===== config.mk =====
export PLATFORM = ihp-sg13g2
export DESIGN_NAME = mpi_eth_rx_responder
export DESIGN_NICKNAME = d
export VERILOG_FILES = /design/src/rtl/mpi_eth_rx_responder.sv
export SDC_FILE = /design/constraint.sdc
export NUM_CORES = 1
export LEC_CHECK = 0
export BUFFER_PORTS_ARGS = -buffer_cell sg13g2_buf_2
export CORE_ASPECT_RATIO = 0.75
export CORE_MARGIN = 25
export CORE_UTILIZATION = 59
export DETAILED_ROUTE_END_ITERATION = 10
export PLACE_DENSITY = 0.89
export SLEW_MARGIN = 25
export SYNTH_ARGS = -nofsm -noshare
export SYNTH_HDL_FRONTEND = slang
export SYNTH_SLANG_ARGS = --single-unit

===== constraint.sdc =====
create_clock -name clk -period 3.7 [get_ports clk]
set_clock_uncertainty 0.05 [all_clocks]
set_input_delay 0.185 -clock clk [delete_from_list [all_inputs] [get_ports clk]]
set_output_delay 0.185 -clock clk [all_outputs]
set_load 0.05 [all_outputs]

===== src/rtl/mpi_eth_rx_responder.sv =====
// MPI-over-Ethernet RX endpoint: header parse/filter, payload forward, 3-beat DONE reply.
// Optional statistics counters are built when MPI_RX_STATS_EN is defined.
module mpi_eth_rx_responder #(
    parameter logic [47:0] MAC_ADDR_FPGA = 48'hfa163e55ca02,
    parameter logic [15:0] MY_RANK       = 16'd1,
    parameter logic [15:0] ETHERTYPE     = 16'h7400,
    parameter int unsigned SIZE_W        = 32
) (
    input  logic        clk,
    input  logic        aresetn,
    input  logic [63:0] rx_in_data,
    input  logic [7:0]  rx_in_keep,
    input  logic        rx_in_last,
    input  logic        rx_in_valid,
    output logic        rx_in_ready,
    output logic [63:0] pl_out_data,
    output logic [7:0]  pl_out_keep,
    output logic        pl_out_last,
    output logic        pl_out_valid,
    input  logic        pl_out_ready,
    output logic [63:0] tx_out_data,
    output logic [7:0]  tx_out_keep,
    output logic        tx_out_last,
    output logic        tx_out_valid,
    input  logic        tx_out_ready,
    output logic        err_trunc,
    output logic [15:0] stat_accept,
    output logic [15:0] stat_drop
);

    typedef enum logic [2:0] {
        StHdr0,
        StHdr1,
        StHdr2,
        StPayload,
        StDone0,
        StDone1,
        StDone2,
        StDrop
    } state_e;

    state_e              r_state;
    logic [47:0]         r_dst_mac;
    logic [47:0]         r_src_mac;
    logic [15:0]         r_dst_rank;
    logic [7:0]          r_src_rank;
    logic                r_size_odd;
    logic [SIZE_W-1:0]   r_beats;
    logic                r_err_trunc;

    logic                w_rx_hs;
    logic                w_final;
    logic                w_pass;
    logic [SIZE_W-1:0]   w_h2_size;
    logic [SIZE_W-1:0]   w_h2_beats;

    assign w_rx_hs    = rx_in_valid & rx_in_ready;
    assign w_final    = (r_beats == SIZE_W'(1));
    assign w_h2_size  = rx_in_data[SIZE_W-1:0];
    // ceil(size/2) without needing an extra carry bit
    assign w_h2_beats = {1'b0, w_h2_size[SIZE_W-1:1]} + {{(SIZE_W-1){1'b0}}, w_h2_size[0]};
    assign w_pass     = (r_dst_mac == MAC_ADDR_FPGA) && (r_dst_rank == MY_RANK) &&
                        (rx_in_data[55:48] == 8'h01);
    assign err_trunc  = r_err_trunc;

    always_comb begin
        rx_in_ready  = 1'b0;
        pl_out_data  = '0;
        pl_out_keep  = '0;
        pl_out_last  = 1'b0;
        pl_out_valid = 1'b0;
        tx_out_data  = '0;
        tx_out_keep  = '0;
        tx_out_last  = 1'b0;
        tx_out_valid = 1'b0;
        unique case (r_state)
            StHdr0, StHdr1, StHdr2, StDrop: begin
                // Ready is held low for the whole reset assertion
                rx_in_ready = aresetn;
            end
            StPayload: begin
                rx_in_ready  = pl_out_ready;
                pl_out_valid = rx_in_valid;
                pl_out_data  = rx_in_data;
                pl_out_last  = w_final | rx_in_last;
                pl_out_keep  = (w_final && r_size_odd) ? (rx_in_keep & 8'hF0) : rx_in_keep;
            end
            StDone0: begin
                tx_out_valid = 1'b1;
                tx_out_keep  = 8'hFF;
                tx_out_data  = {r_src_mac, MAC_ADDR_FPGA[47:32]};
            end
            StDone1: begin
                tx_out_valid = 1'b1;
                tx_out_keep  = 8'hFF;
                tx_out_data  = {MAC_ADDR_FPGA[31:0], ETHERTYPE, 8'h00, r_src_rank};
            end
            StDone2: begin
                tx_out_valid = 1'b1;
                tx_out_keep  = 8'hFF;
                tx_out_last  = 1'b1;
                tx_out_data  = {MY_RANK[7:0], 8'h02, 16'h0000, 32'h0000_0000};
            end
            default: ;
        endcase
    end

    always_ff @(posedge clk or negedge aresetn) begin
        if (!aresetn) begin
            r_state     <= StHdr0;
            r_dst_mac   <= '0;
            r_src_mac   <= '0;
            r_dst_rank  <= '0;
            r_src_rank  <= '0;
            r_size_odd  <= 1'b0;
            r_beats     <= '0;
            r_err_trunc <= 1'b0;
        end else begin
            r_err_trunc <= 1'b0;
            unique case (r_state)
                StHdr0: begin
                    if (w_rx_hs) begin
                        r_dst_mac        <= rx_in_data[63:16];
                        r_src_mac[47:32] <= rx_in_data[15:0];
                        r_state          <= rx_in_last ? StHdr0 : StHdr1;
                    end
                end
                StHdr1: begin
                    if (w_rx_hs) begin
                        r_src_mac[31:0] <= rx_in_data[63:32];
                        r_dst_rank      <= rx_in_data[15:0];
                        r_state         <= rx_in_last ? StHdr0 : StHdr2;
                    end
                end
                StHdr2: begin
                    if (w_rx_hs) begin
                        r_src_rank <= rx_in_data[63:56];
                        r_size_odd <= rx_in_data[0];
                        r_beats    <= w_h2_beats;
                        if (!w_pass) begin
                            r_state <= rx_in_last ? StHdr0 : StDrop;
                        end else if (w_h2_size == '0) begin
                            r_state <= rx_in_last ? StDone0 : StDrop;
                        end else if (rx_in_last) begin
                            r_state     <= StHdr0;
                            r_err_trunc <= 1'b1;
                        end else begin
                            r_state <= StPayload;
                        end
                    end
                end
                StPayload: begin
                    if (w_rx_hs) begin
                        if (w_final) begin
                            r_state <= rx_in_last ? StDone0 : StDrop;
                        end else if (rx_in_last) begin
                            r_state     <= StHdr0;
                            r_err_trunc <= 1'b1;
                        end else begin
                            r_beats <= r_beats - SIZE_W'(1);
                        end
                    end
                end
                StDrop: begin
                    if (w_rx_hs && rx_in_last) begin
                        r_state <= StHdr0;
                    end
                end
                StDone0: if (tx_out_ready) r_state <= StDone1;
                StDone1: if (tx_out_ready) r_state <= StDone2;
                StDone2: if (tx_out_ready) r_state <= StHdr0;
                default: r_state <= StHdr0;
            endcase
        end
    end

`ifdef MPI_RX_STATS_EN
    logic        w_acc_evt;
    logic        w_drop_evt;
    logic [15:0] r_stat_accept;
    logic [15:0] r_stat_drop;

    assign w_acc_evt  = w_rx_hs && (((r_state == StHdr2) && w_pass && (w_h2_size == '0)) ||
                                    ((r_state == StPayload) && w_final));
    assign w_drop_evt = w_rx_hs && ((((r_state == StHdr0) || (r_state == StHdr1)) && rx_in_last) ||
                                    ((r_state == StHdr2) && !w_pass));

    always_ff @(posedge clk or negedge aresetn) begin
        if (!aresetn) begin
            r_stat_accept <= '0;
            r_stat_drop   <= '0;
        end else begin
            if (w_acc_evt && (r_stat_accept != 16'hFFFF)) r_stat_accept <= r_stat_accept + 16'd1;
            if (w_drop_evt && (r_stat_drop != 16'hFFFF)) r_stat_drop <= r_stat_drop + 16'd1;
        end
    end

    assign stat_accept = r_stat_accept;
    assign stat_drop   = r_stat_drop;
`else
    assign stat_accept = 16'h0;
    assign stat_drop   = 16'h0;
`endif

endmodule


After elaboration in Yosys (flattened, before gate mapping)
Cells that the tools add are included.
{"block": "totals", "in_bits": 78, "out_inout_bits": 182, "ff_bits": 157, "word_cells": 89}
{"block": "op_classes", "n_bitwise": 2, "reduce_logical": 14, "eq_ne": 22, "n_addsub": 2, "mux": 40}
{"cell": "$pmux 64 s3", "n": 1}
{"cell": "$mux 32", "n": 4}
{"cell": "$mux 64", "n": 1}
{"cell": "$pmux 32 s2", "n": 1}
{"cell": "$eq 48x48->1 const B", "n": 1}
{"cell": "$mux 3", "n": 13}
{"cell": "$add 31x1->32", "n": 1}
{"cell": "$eq 32x1->1 const B", "n": 1}
{"cell": "$logic_not 32->1", "n": 1}
{"cell": "$sub 32x1->32 const B", "n": 1}
{"cell": "$pmux 3 s8", "n": 1}
{"cell": "$ne 2x2->1 const B", "n": 10}
{"cell": "$eq 16x1->1 const B", "n": 1}
{"cell": "$mux 8", "n": 2}
{"cell": "$eq 3x3->1 const B", "n": 4}
{"cell": "$mux 1", "n": 11}
{"cell": "$reduce_and 9->1", "n": 1}
{"cell": "$eq 8x1->1 const B", "n": 1}
{"cell": "$eq 3x2->1 const B", "n": 2}
{"cell": "$mux 2", "n": 3}
{"cell": "$reduce_and 2->1", "n": 3}
{"cell": "$reduce_and 5->1", "n": 1}
{"cell": "$logic_and 1x1->1", "n": 4}
{"cell": "$mux 4", "n": 1}
{"cell": "other kinds (9)", "n": 10}

Longest topological paths before layout
Gate-level depths: netlist of the first run.
{"block": "depth", "depth_word": 7, "ltp_mapped": 10, "depth_no_buf": 6}

Worst setup path before layout of the first run
OpenSTA, ideal clock, no wires.
{"block": "synth_timing", "path_kind": "register -> output", "startpoint": "reg r_beats[6]", "endpoint": "out pl_out_last", "setup_slack_ps": 2190, "n_path_buf": 1, "stages_incl_launch_ff": 8, "t_arrival_ps": 1275, "path_cell_list": "dfrbpq_1 > nor4_1 > and2_1 > and4_1 > buf_2 > and2_1 > nor2_1 > nor2_1"}
{"block": "synth_between", "elab_chain_len": 3}
{"item": "start, declared", "line": "48", "text": "logic [SIZE_W-1:0] r_beats;"}
{"item": "start signal, assigned", "line": "139", "text": "r_beats <= w_h2_beats;"}
{"item": "start signal, assigned", "line": "160", "text": "r_beats <= r_beats - SIZE_W'(1);"}
{"item": "$eq 32x1->1", "line": "58", "text": "assign w_final = (r_beats == SIZE_W'(1));"}
{"item": "$or 1x1->1", "line": "85", "text": "pl_out_last = w_final | rx_in_last;"}
{"item": "$mux 1", "line": "76", "text": "unique case (r_state)"}
{"item": "end, declared", "line": "18", "text": "output logic pl_out_last,"}
Every way passes these cells.

Worst setup path after layout of the first run
{"block": "layout_timing", "startpoint": "reg r_state[0]", "endpoint": "out pl_out_data[6]"}
{"block": "layout_between", "elab_chain_len": 2}
{"item": "start, declared", "line": "42", "text": "state_e r_state;"}
{"item": "start signal, assigned", "line": "110", "text": "r_state <= StHdr0;"}
{"item": "start signal, assigned", "line": "125", "text": "r_state <= rx_in_last ? StHdr0 : StHdr1;"}
{"item": "start signal, assigned", "line": "132", "text": "r_state <= rx_in_last ? StHdr0 : StHdr2;"}
{"item": "$eq 3x2->1", "line": "76"}
{"item": "$mux 64", "line": "76"}
{"item": "end, declared", "line": "16", "text": "output logic [63:0] pl_out_data,"}
Every way passes these cells.

==> results_dict.tcl, run 1 <==
set metrics [dict create \
    status "finished, violations left" \
    violations "fanout limit" \
    share_clk_of_total_power_pct 22.9 \
    tns_ns 0 \
    post-route-min-period_ns 2.50 \
    hold_path_class "primary input to flop" \
    ctsLongestPathBuffers 3 \
    die_y_um 194 \
    hpwl_mm 34.1 \
    syn_area_per_cell_um2 16.7 \
    dieArea_um2 47200 \
    period_share_pct 67.6 \
    ys_seq_elements 157 \
    slew_violations 0 \
    relSlewSlack_pct 79.0 \
    routabilityCongestion 0.617 \
    cts_tree "built" \
    ys_types 39 \
    power.total_mw 8.27 \
    cts_htree_levels 5 \
    die_x_um 243 \
    io_buffers 225 \
    crit_fanout 8 \
    drt_iter0_drc 710 \
    start_util_pct 61.2 \
    dr.pass1.iters 5 \
    internal_power_mw 5.60 \
    max_cap_viol_count 0 \
    powerDensity_nw_per_um2 411 \
    grt_antenna_before_repair 0 \
    setup_viol 0 \
    worst_ir_drop_vdd_mv 6.46 \
    arrival_ns 2.27 \
    io_pins 260 \
    tapCellCount 0 \
    vias_per_cell 6.79 \
    crit_type "flop to output port" \
    final_cell_area_um2 20100 \
    drive_above_1_share_pct 22.4 \
    critPathCaptureType "output port" \
    finalWirelength_mm 47.7 \
    post-route-drc-count 0 \
    worstMarginPinSlew_ns 0.527 \
    ys_seq_area_share_pct 46.8 \
    area_delta_synth_final_pct 22.6 \
    rsz0062_at_grt "false" \
    rows 37 \
    grt_first_pass_wirelength_mm 68.9 \
    clk_latency_ns 0.37 \
    timing.fmax_ghz 0.400 \
    clock-sinks 157 \
    grt_usage_pct 12.9 \
    yosys-top-cells-area "dfrbpq_1 (47%), mux2_1 (10%), and2_1 (6.5%)" \
    nNetsFinal 1367 \
    p_comb_share_pct 31.5 \
    ys_warn_count 1 \
    ant_nets 0 \
    diodes 0 \
    hold_viol 0 \
    swShare_pct 32.3 \
    post-route-util_pct 75.0 \
    cts_buffers 49 \
    synthFlopType "dfrbpq_1" \
    num_vias 8753 \
    root_buffer "buf_8" \
    cts.clk_slew.worst_paths_ns 0.03 \
    wl_per_cell_um 37.0 \
    dpl-instance-area_um2 18000 \
    switching_power_mw 2.67 \
    seq_power_share_pct 45.6 \
    start_kind "flop" \
    core_area_um2 26900 \
    crit_required_ns 3.46 \
    synth.most_common_cell "dfrbpq_1" \
    netlist.area_leader.share_pct 46.8 \
    p_leak_nw 598 \
    syn-instance-count 985 \
    synthTopCellsByCount "dfrbpq_1 (157), and2_1 (117), buf_1 (96)" \
    synth_area_um2 16400 \
    yosys.area.top_type "dfrbpq_1" \
    grt_max_degree 17 \
    overflow 0 \
    grt_pass1_vias 8516 \
    drv_fanout 1 \
]
power by group through the flow:
| stage | clock network, mW | logic (mW) | registers (mW) |
|---|---|---|---|
| floorplan | 0 | 1.89 | 3.61 |
| global placement | 0 | 2.43 | 3.72 |
| detailed placement | 0 | 2.48 | 3.74 |
| CTS | 1.86 | 2.55 | 3.74 |
| global route | 1.97 | 2.76 | 3.82 |
| finish | 1.89 | 2.61 | 3.77 |
through the flow:
stage	hold WS [ns]	instances	worst slack [ns]
after floorplan	0.216	1018	2.19
after global placement	0.235	1202	1.71
after detailed placement	0.235	1202	1.60
after CTS	0.00141	1288	1.25
after global routing	0.00578	1290	1.03
final	0.0169	1290	1.20
what timing repair did:
action / in CTS / in global routing
setup buffers: 0 / 0
hold buffers: 34 / 2
resized for setup: 0 / 0
endpoints found under the hold margin: 63 / 3
final timing paths:
check | from | endpoint | slack, ns | cells past startpoint
worst max-delay path | r_state[0] | pl_out_data[6] | 1.20 | 10
max in group asynchronous | aresetn | r_dst_mac[22] | 2.12 | 6
worst min-delay path | rx_in_data[13] | r_src_mac[45] | 0.02 | 3
worst max register to register | r_state[0] | r_beats[9] | 1.54 | 11
worst min register to register | r_beats[23] | r_beats[23] | 0.25 | 2
min in group asynchronous | aresetn | r_beats[7] | 0.36 | 2
kinds of logic (layout without fill, tap and decap cells):
| family | after synthesis | after routing | share of synthesized area (%) |
|---|---|---|---|
| flops | 157 | 157 | 46.8 |
| other cells | 1 | 34 | 0.0442 |
| compound gates | 167 | 167 | 9.85 |
| xor+xnor | 24 | 24 | 2.12 |
| mux | 96 | 96 | 10.6 |
| buf+inv | 190 | 462 | 10.2 |
| simple gates | 350 | 350 | 20.4 |
cell type report:
class                           instances  area, µm²
Fill cell                            1052       6720
Inverter                               51        278
Tie cell                               34        247
Timing Repair Buffer                  359       3340
Clock inverter                          3       16.3
Multi-Input combinational cell        637       7060
Sequential cell                       157       7690
Clock buffer                           49       1500
per-layer routing:
layer	track usage [%]	routed length (µm)	vias up
Metal1	-	-	4025
Metal5	0	152	-
Metal4	1.19	4030	21
Metal3	20.2	20900	571
Metal2	31.4	22700	4136
placed cells by master (no fill, tap or decap), types with 24 or more instances in the layout:
cell type | Yosys | routed
nor4_1 | 24 | 24
nand3_1 | 28 | 28
dfrbpq_1 | 157 | 157
inv_1 | 51 | 54
nor2_1 | 33 | 33
tielo | 1 | 34
and2_1 | 117 | 117
buf_1 | 96 | 98
a21oi_1 | 56 | 56
dlygate4sd3_1 | 0 | 36
nand2_1 | 52 | 52
o21ai_1 | 78 | 78
buf_8 | 17 | 33
mux2_1 | 94 | 94
buf_2 | 21 | 225
critical path, stage by stage (launching register included):
cell and delay [ns]:
dfrbpq_1 0.23, nor2b_2 0.19, and2_1 0.13, buf_1 0.15, buf_1 0.23, buf_1 0.19
buf_1 0.17, buf_1 0.17, buf_1 0.17, and2_1 0.12, buf_2 0.15
registers in the layout (all words and copies together) (netlist names):
signal	cells
err_trunc	1
r_beats	32
r_dst_mac	48
r_dst_rank	16
r_size_odd	1
r_src_mac	48
r_src_rank	8
r_state	3
Note: power is estimated with default switching activity, not from simulation.
==> run 2: changes to the inputs <==
ABC_AREA = 1   (was not set)
CORE_UTILIZATION = 54   (was 59)
PLACE_DENSITY = 0.83   (was 0.89)
clock period = 2.47 ns   (was 3.7 ns; I/O delays follow)
==> results_dict.tcl, run 2 <==
set metrics [dict create \
    grt_antenna_before_repair 0 \
    rr_worst_depth 22 \
    worst_slack_ns 0.0660 \
    crit_required_ns 2.67 \
    vias_per_cell 5.92 \
    ant_nets 0 \
    io_buffers 225 \
    cts_buffers 49 \
    reg_top3 "r_dst_mac: 48 flops, r_src_mac: 48 flops, r_beats: 32 flops" \
    netlist.area_leader.share_pct 49.2 \
    grt_usage_pct 11.5 \
    final_common_cell "buf_2" \
    r2r-start "r_beats[0]" \
    setup_viol 0 \
    nNetsFinal 1629 \
    routabilityCongestion 0.629 \
    start_kind "primary input" \
    ys_types 28 \
    tns_ns 0 \
    tapCellCount 0 \
    crit_start "rx_in_data[2]" \
    die_x_um 246 \
    grt_max_degree 17 \
    min_delay_path_depth 3 \
    grt_first_pass_wirelength_mm 64.7 \
    period_share_pct 97.3 \
    root_buffer "buf_8" \
    syn_area_per_cell_um2 13.7 \
    clock-sinks 157 \
    crit-reg2reg-capture "r_beats[26]" \
    drive_above_1_share_pct 20.6 \
    synthTopCellsByCount "nand2_1 (191), o21ai_1 (164), dfrbpq_1 (157)" \
    diodes 0 \
    rrSetupSlack_ns 0.15 \
    core_area_um2 28100 \
    ys_seq_elements 157 \
    min_to "r_dst_mac[0]" \
    io_pins 260 \
    post-route-drc-count 0 \
    clk_latency_ns 0.37 \
    p_leak_nw 626 \
    ys_warn_count 1 \
    hpwl_mm 33.8 \
    cts_tree "built" \
    dieArea_um2 48600 \
    overflow 0 \
    synth_area_um2 15600 \
    crit_fanout 6 \
    post-route-min-period_ns 2.40 \
    slew_violations 0 \
    crit_type "primary input to flop" \
    cts.clk_slew.worst_paths_ns 0.03 \
    num_vias 9185 \
    finalWirelength_mm 43.8 \
    powerDensity_nw_per_um2 543 \
    yosys.area.top_type "dfrbpq_1" \
    violations "fanout limit" \
    worst_ir_drop_vdd_mv 11.5 \
    relSlewSlack_pct 78.0 \
    worstMarginPinSlew_ns 0.551 \
    rows 38 \
    max_cap_viol_count 0 \
    hold_viol 0 \
    synthFlopType "dfrbpq_1" \
    critPathCaptureType "flop" \
    mostFrequentLayoutCells "buf_2 (231), nand2_1 (187), o21ai_1 (164)" \
    yosys-top-cells-area "dfrbpq_1 (49%), o21ai_1 (9.5%), nand2_1 (8.9%)" \
    dp_slack_ns -0.00387 \
    arrival_ns 2.61 \
    hp-start "rx_in_data[16]" \
    area_delta_synth_final_pct 33.0 \
    syn-instance-count 1142 \
    synth.most_common_cell "nand2_1" \
    status "finished, violations left" \
    wl_per_cell_um 28.2 \
    die_y_um 197 \
    timing.fmax_ghz 0.416 \
    drt_iter0_drc 615 \
    start_util_pct 55.5 \
    ctsLongestPathBuffers 3 \
    dr.pass1.iters 7 \
    grt_pass1_vias 8934 \
    cts_htree_levels 5 \
    drv_fanout 1 \
    ys_seq_area_share_pct 49.2 \
    hold_path_class "primary input to flop" \
]
[run 2: how the worst max path moves through the flow]
stage	end	slack (ns)	cells past startpoint
detailed placement	r_beats[29]	-0.004	24
global route	r_beats[30]	-0.07	20
finish	r_beats[30]	0.07	20
global placement	r_beats[27]	0.17	23
floorplan	r_beats[29]	0.12	24
CTS	r_beats[26]	0.03	22
[run 2: what timing repair did]
action | in CTS | in global routing
endpoints found under the hold margin | 108 | 1
pin swaps | 2 | 16
hold buffers | 57 | 1
setup endpoints to repair | 2 | 12
gates resized for setup | 1 | 14
setup buffers | 1 | 16
[run 2: kinds of logic after synthesis]
kind of cell	share of synthesized area [%]
AOI/OAI and AO/OA	14.0
xor gates and xnor gates	1.30
buffers and inverters	10.3
DFF	49.2
muxes	0.232
other	0.0464
and+or+nand+nor	25.0
[run 2: worst max-delay path: stages]
cell and delay (ns):
dlygate4sd3_1 0.34, buf_2 0.10, inv_4 0.05, nor3_2 0.10
nand4_1 0.19, nor3_2 0.15, nand4_1 0.14, buf_2 0.12
nor3_2 0.14, nand4_1 0.17, buf_2 0.12, nor3_2 0.08
nand4_1 0.11, buf_2 0.11, nor3_2 0.12, nand4_1 0.20
nand2_1 0.07, nand2_1 0.06, nor2b_1 0.08, nor2b_2 0.04
[run 2: routing by layer]
metal	share of wire [%]	GRT usage, %	routed length [µm]	up-vias
Metal5	0.098	0	43	-
Metal4	4.0	0.285	1730	6
Metal3	48	19.7	20900	324
Metal2	48	26.8	21000	4302
Metal1	-	-	-	4553
[run 2: power breakdown]
group	total [mW]	switching, mW	internal, mW
registers	5.60	0.508	5.09
clock network	2.79	0.866	1.92
logic	2.90	1.91	0.991
total	11.3	3.28	8.00
[run 2: per-stage QoR]
step	hold WS, ns	instance area [µm²]	total power [mW]	util [%]	instances
global route	0.0118	20800	11.7	73.9	1552
floorplan	0.171	15900	7.42	-	1175
detailed placement	0.230	18200	8.37	64.6	1428
CTS	0.00209	20600	11.2	73.3	1538
finish	0.0141	20800	11.3	73.9	1552
global placement	0.226	18200	8.26	64.6	1428
[run 2: cell type report]
class / count / area, µm²
inverters: 148 / 831
tie cells: 34 / 247
clock inverters: 3 / 16.3
clock buffers: 49 / 1500
repair buffers: 432 / 4130
multi-input cells: 729 / 6360
flip-flops and latches: 157 / 7690
fillers: 1248 / 7350
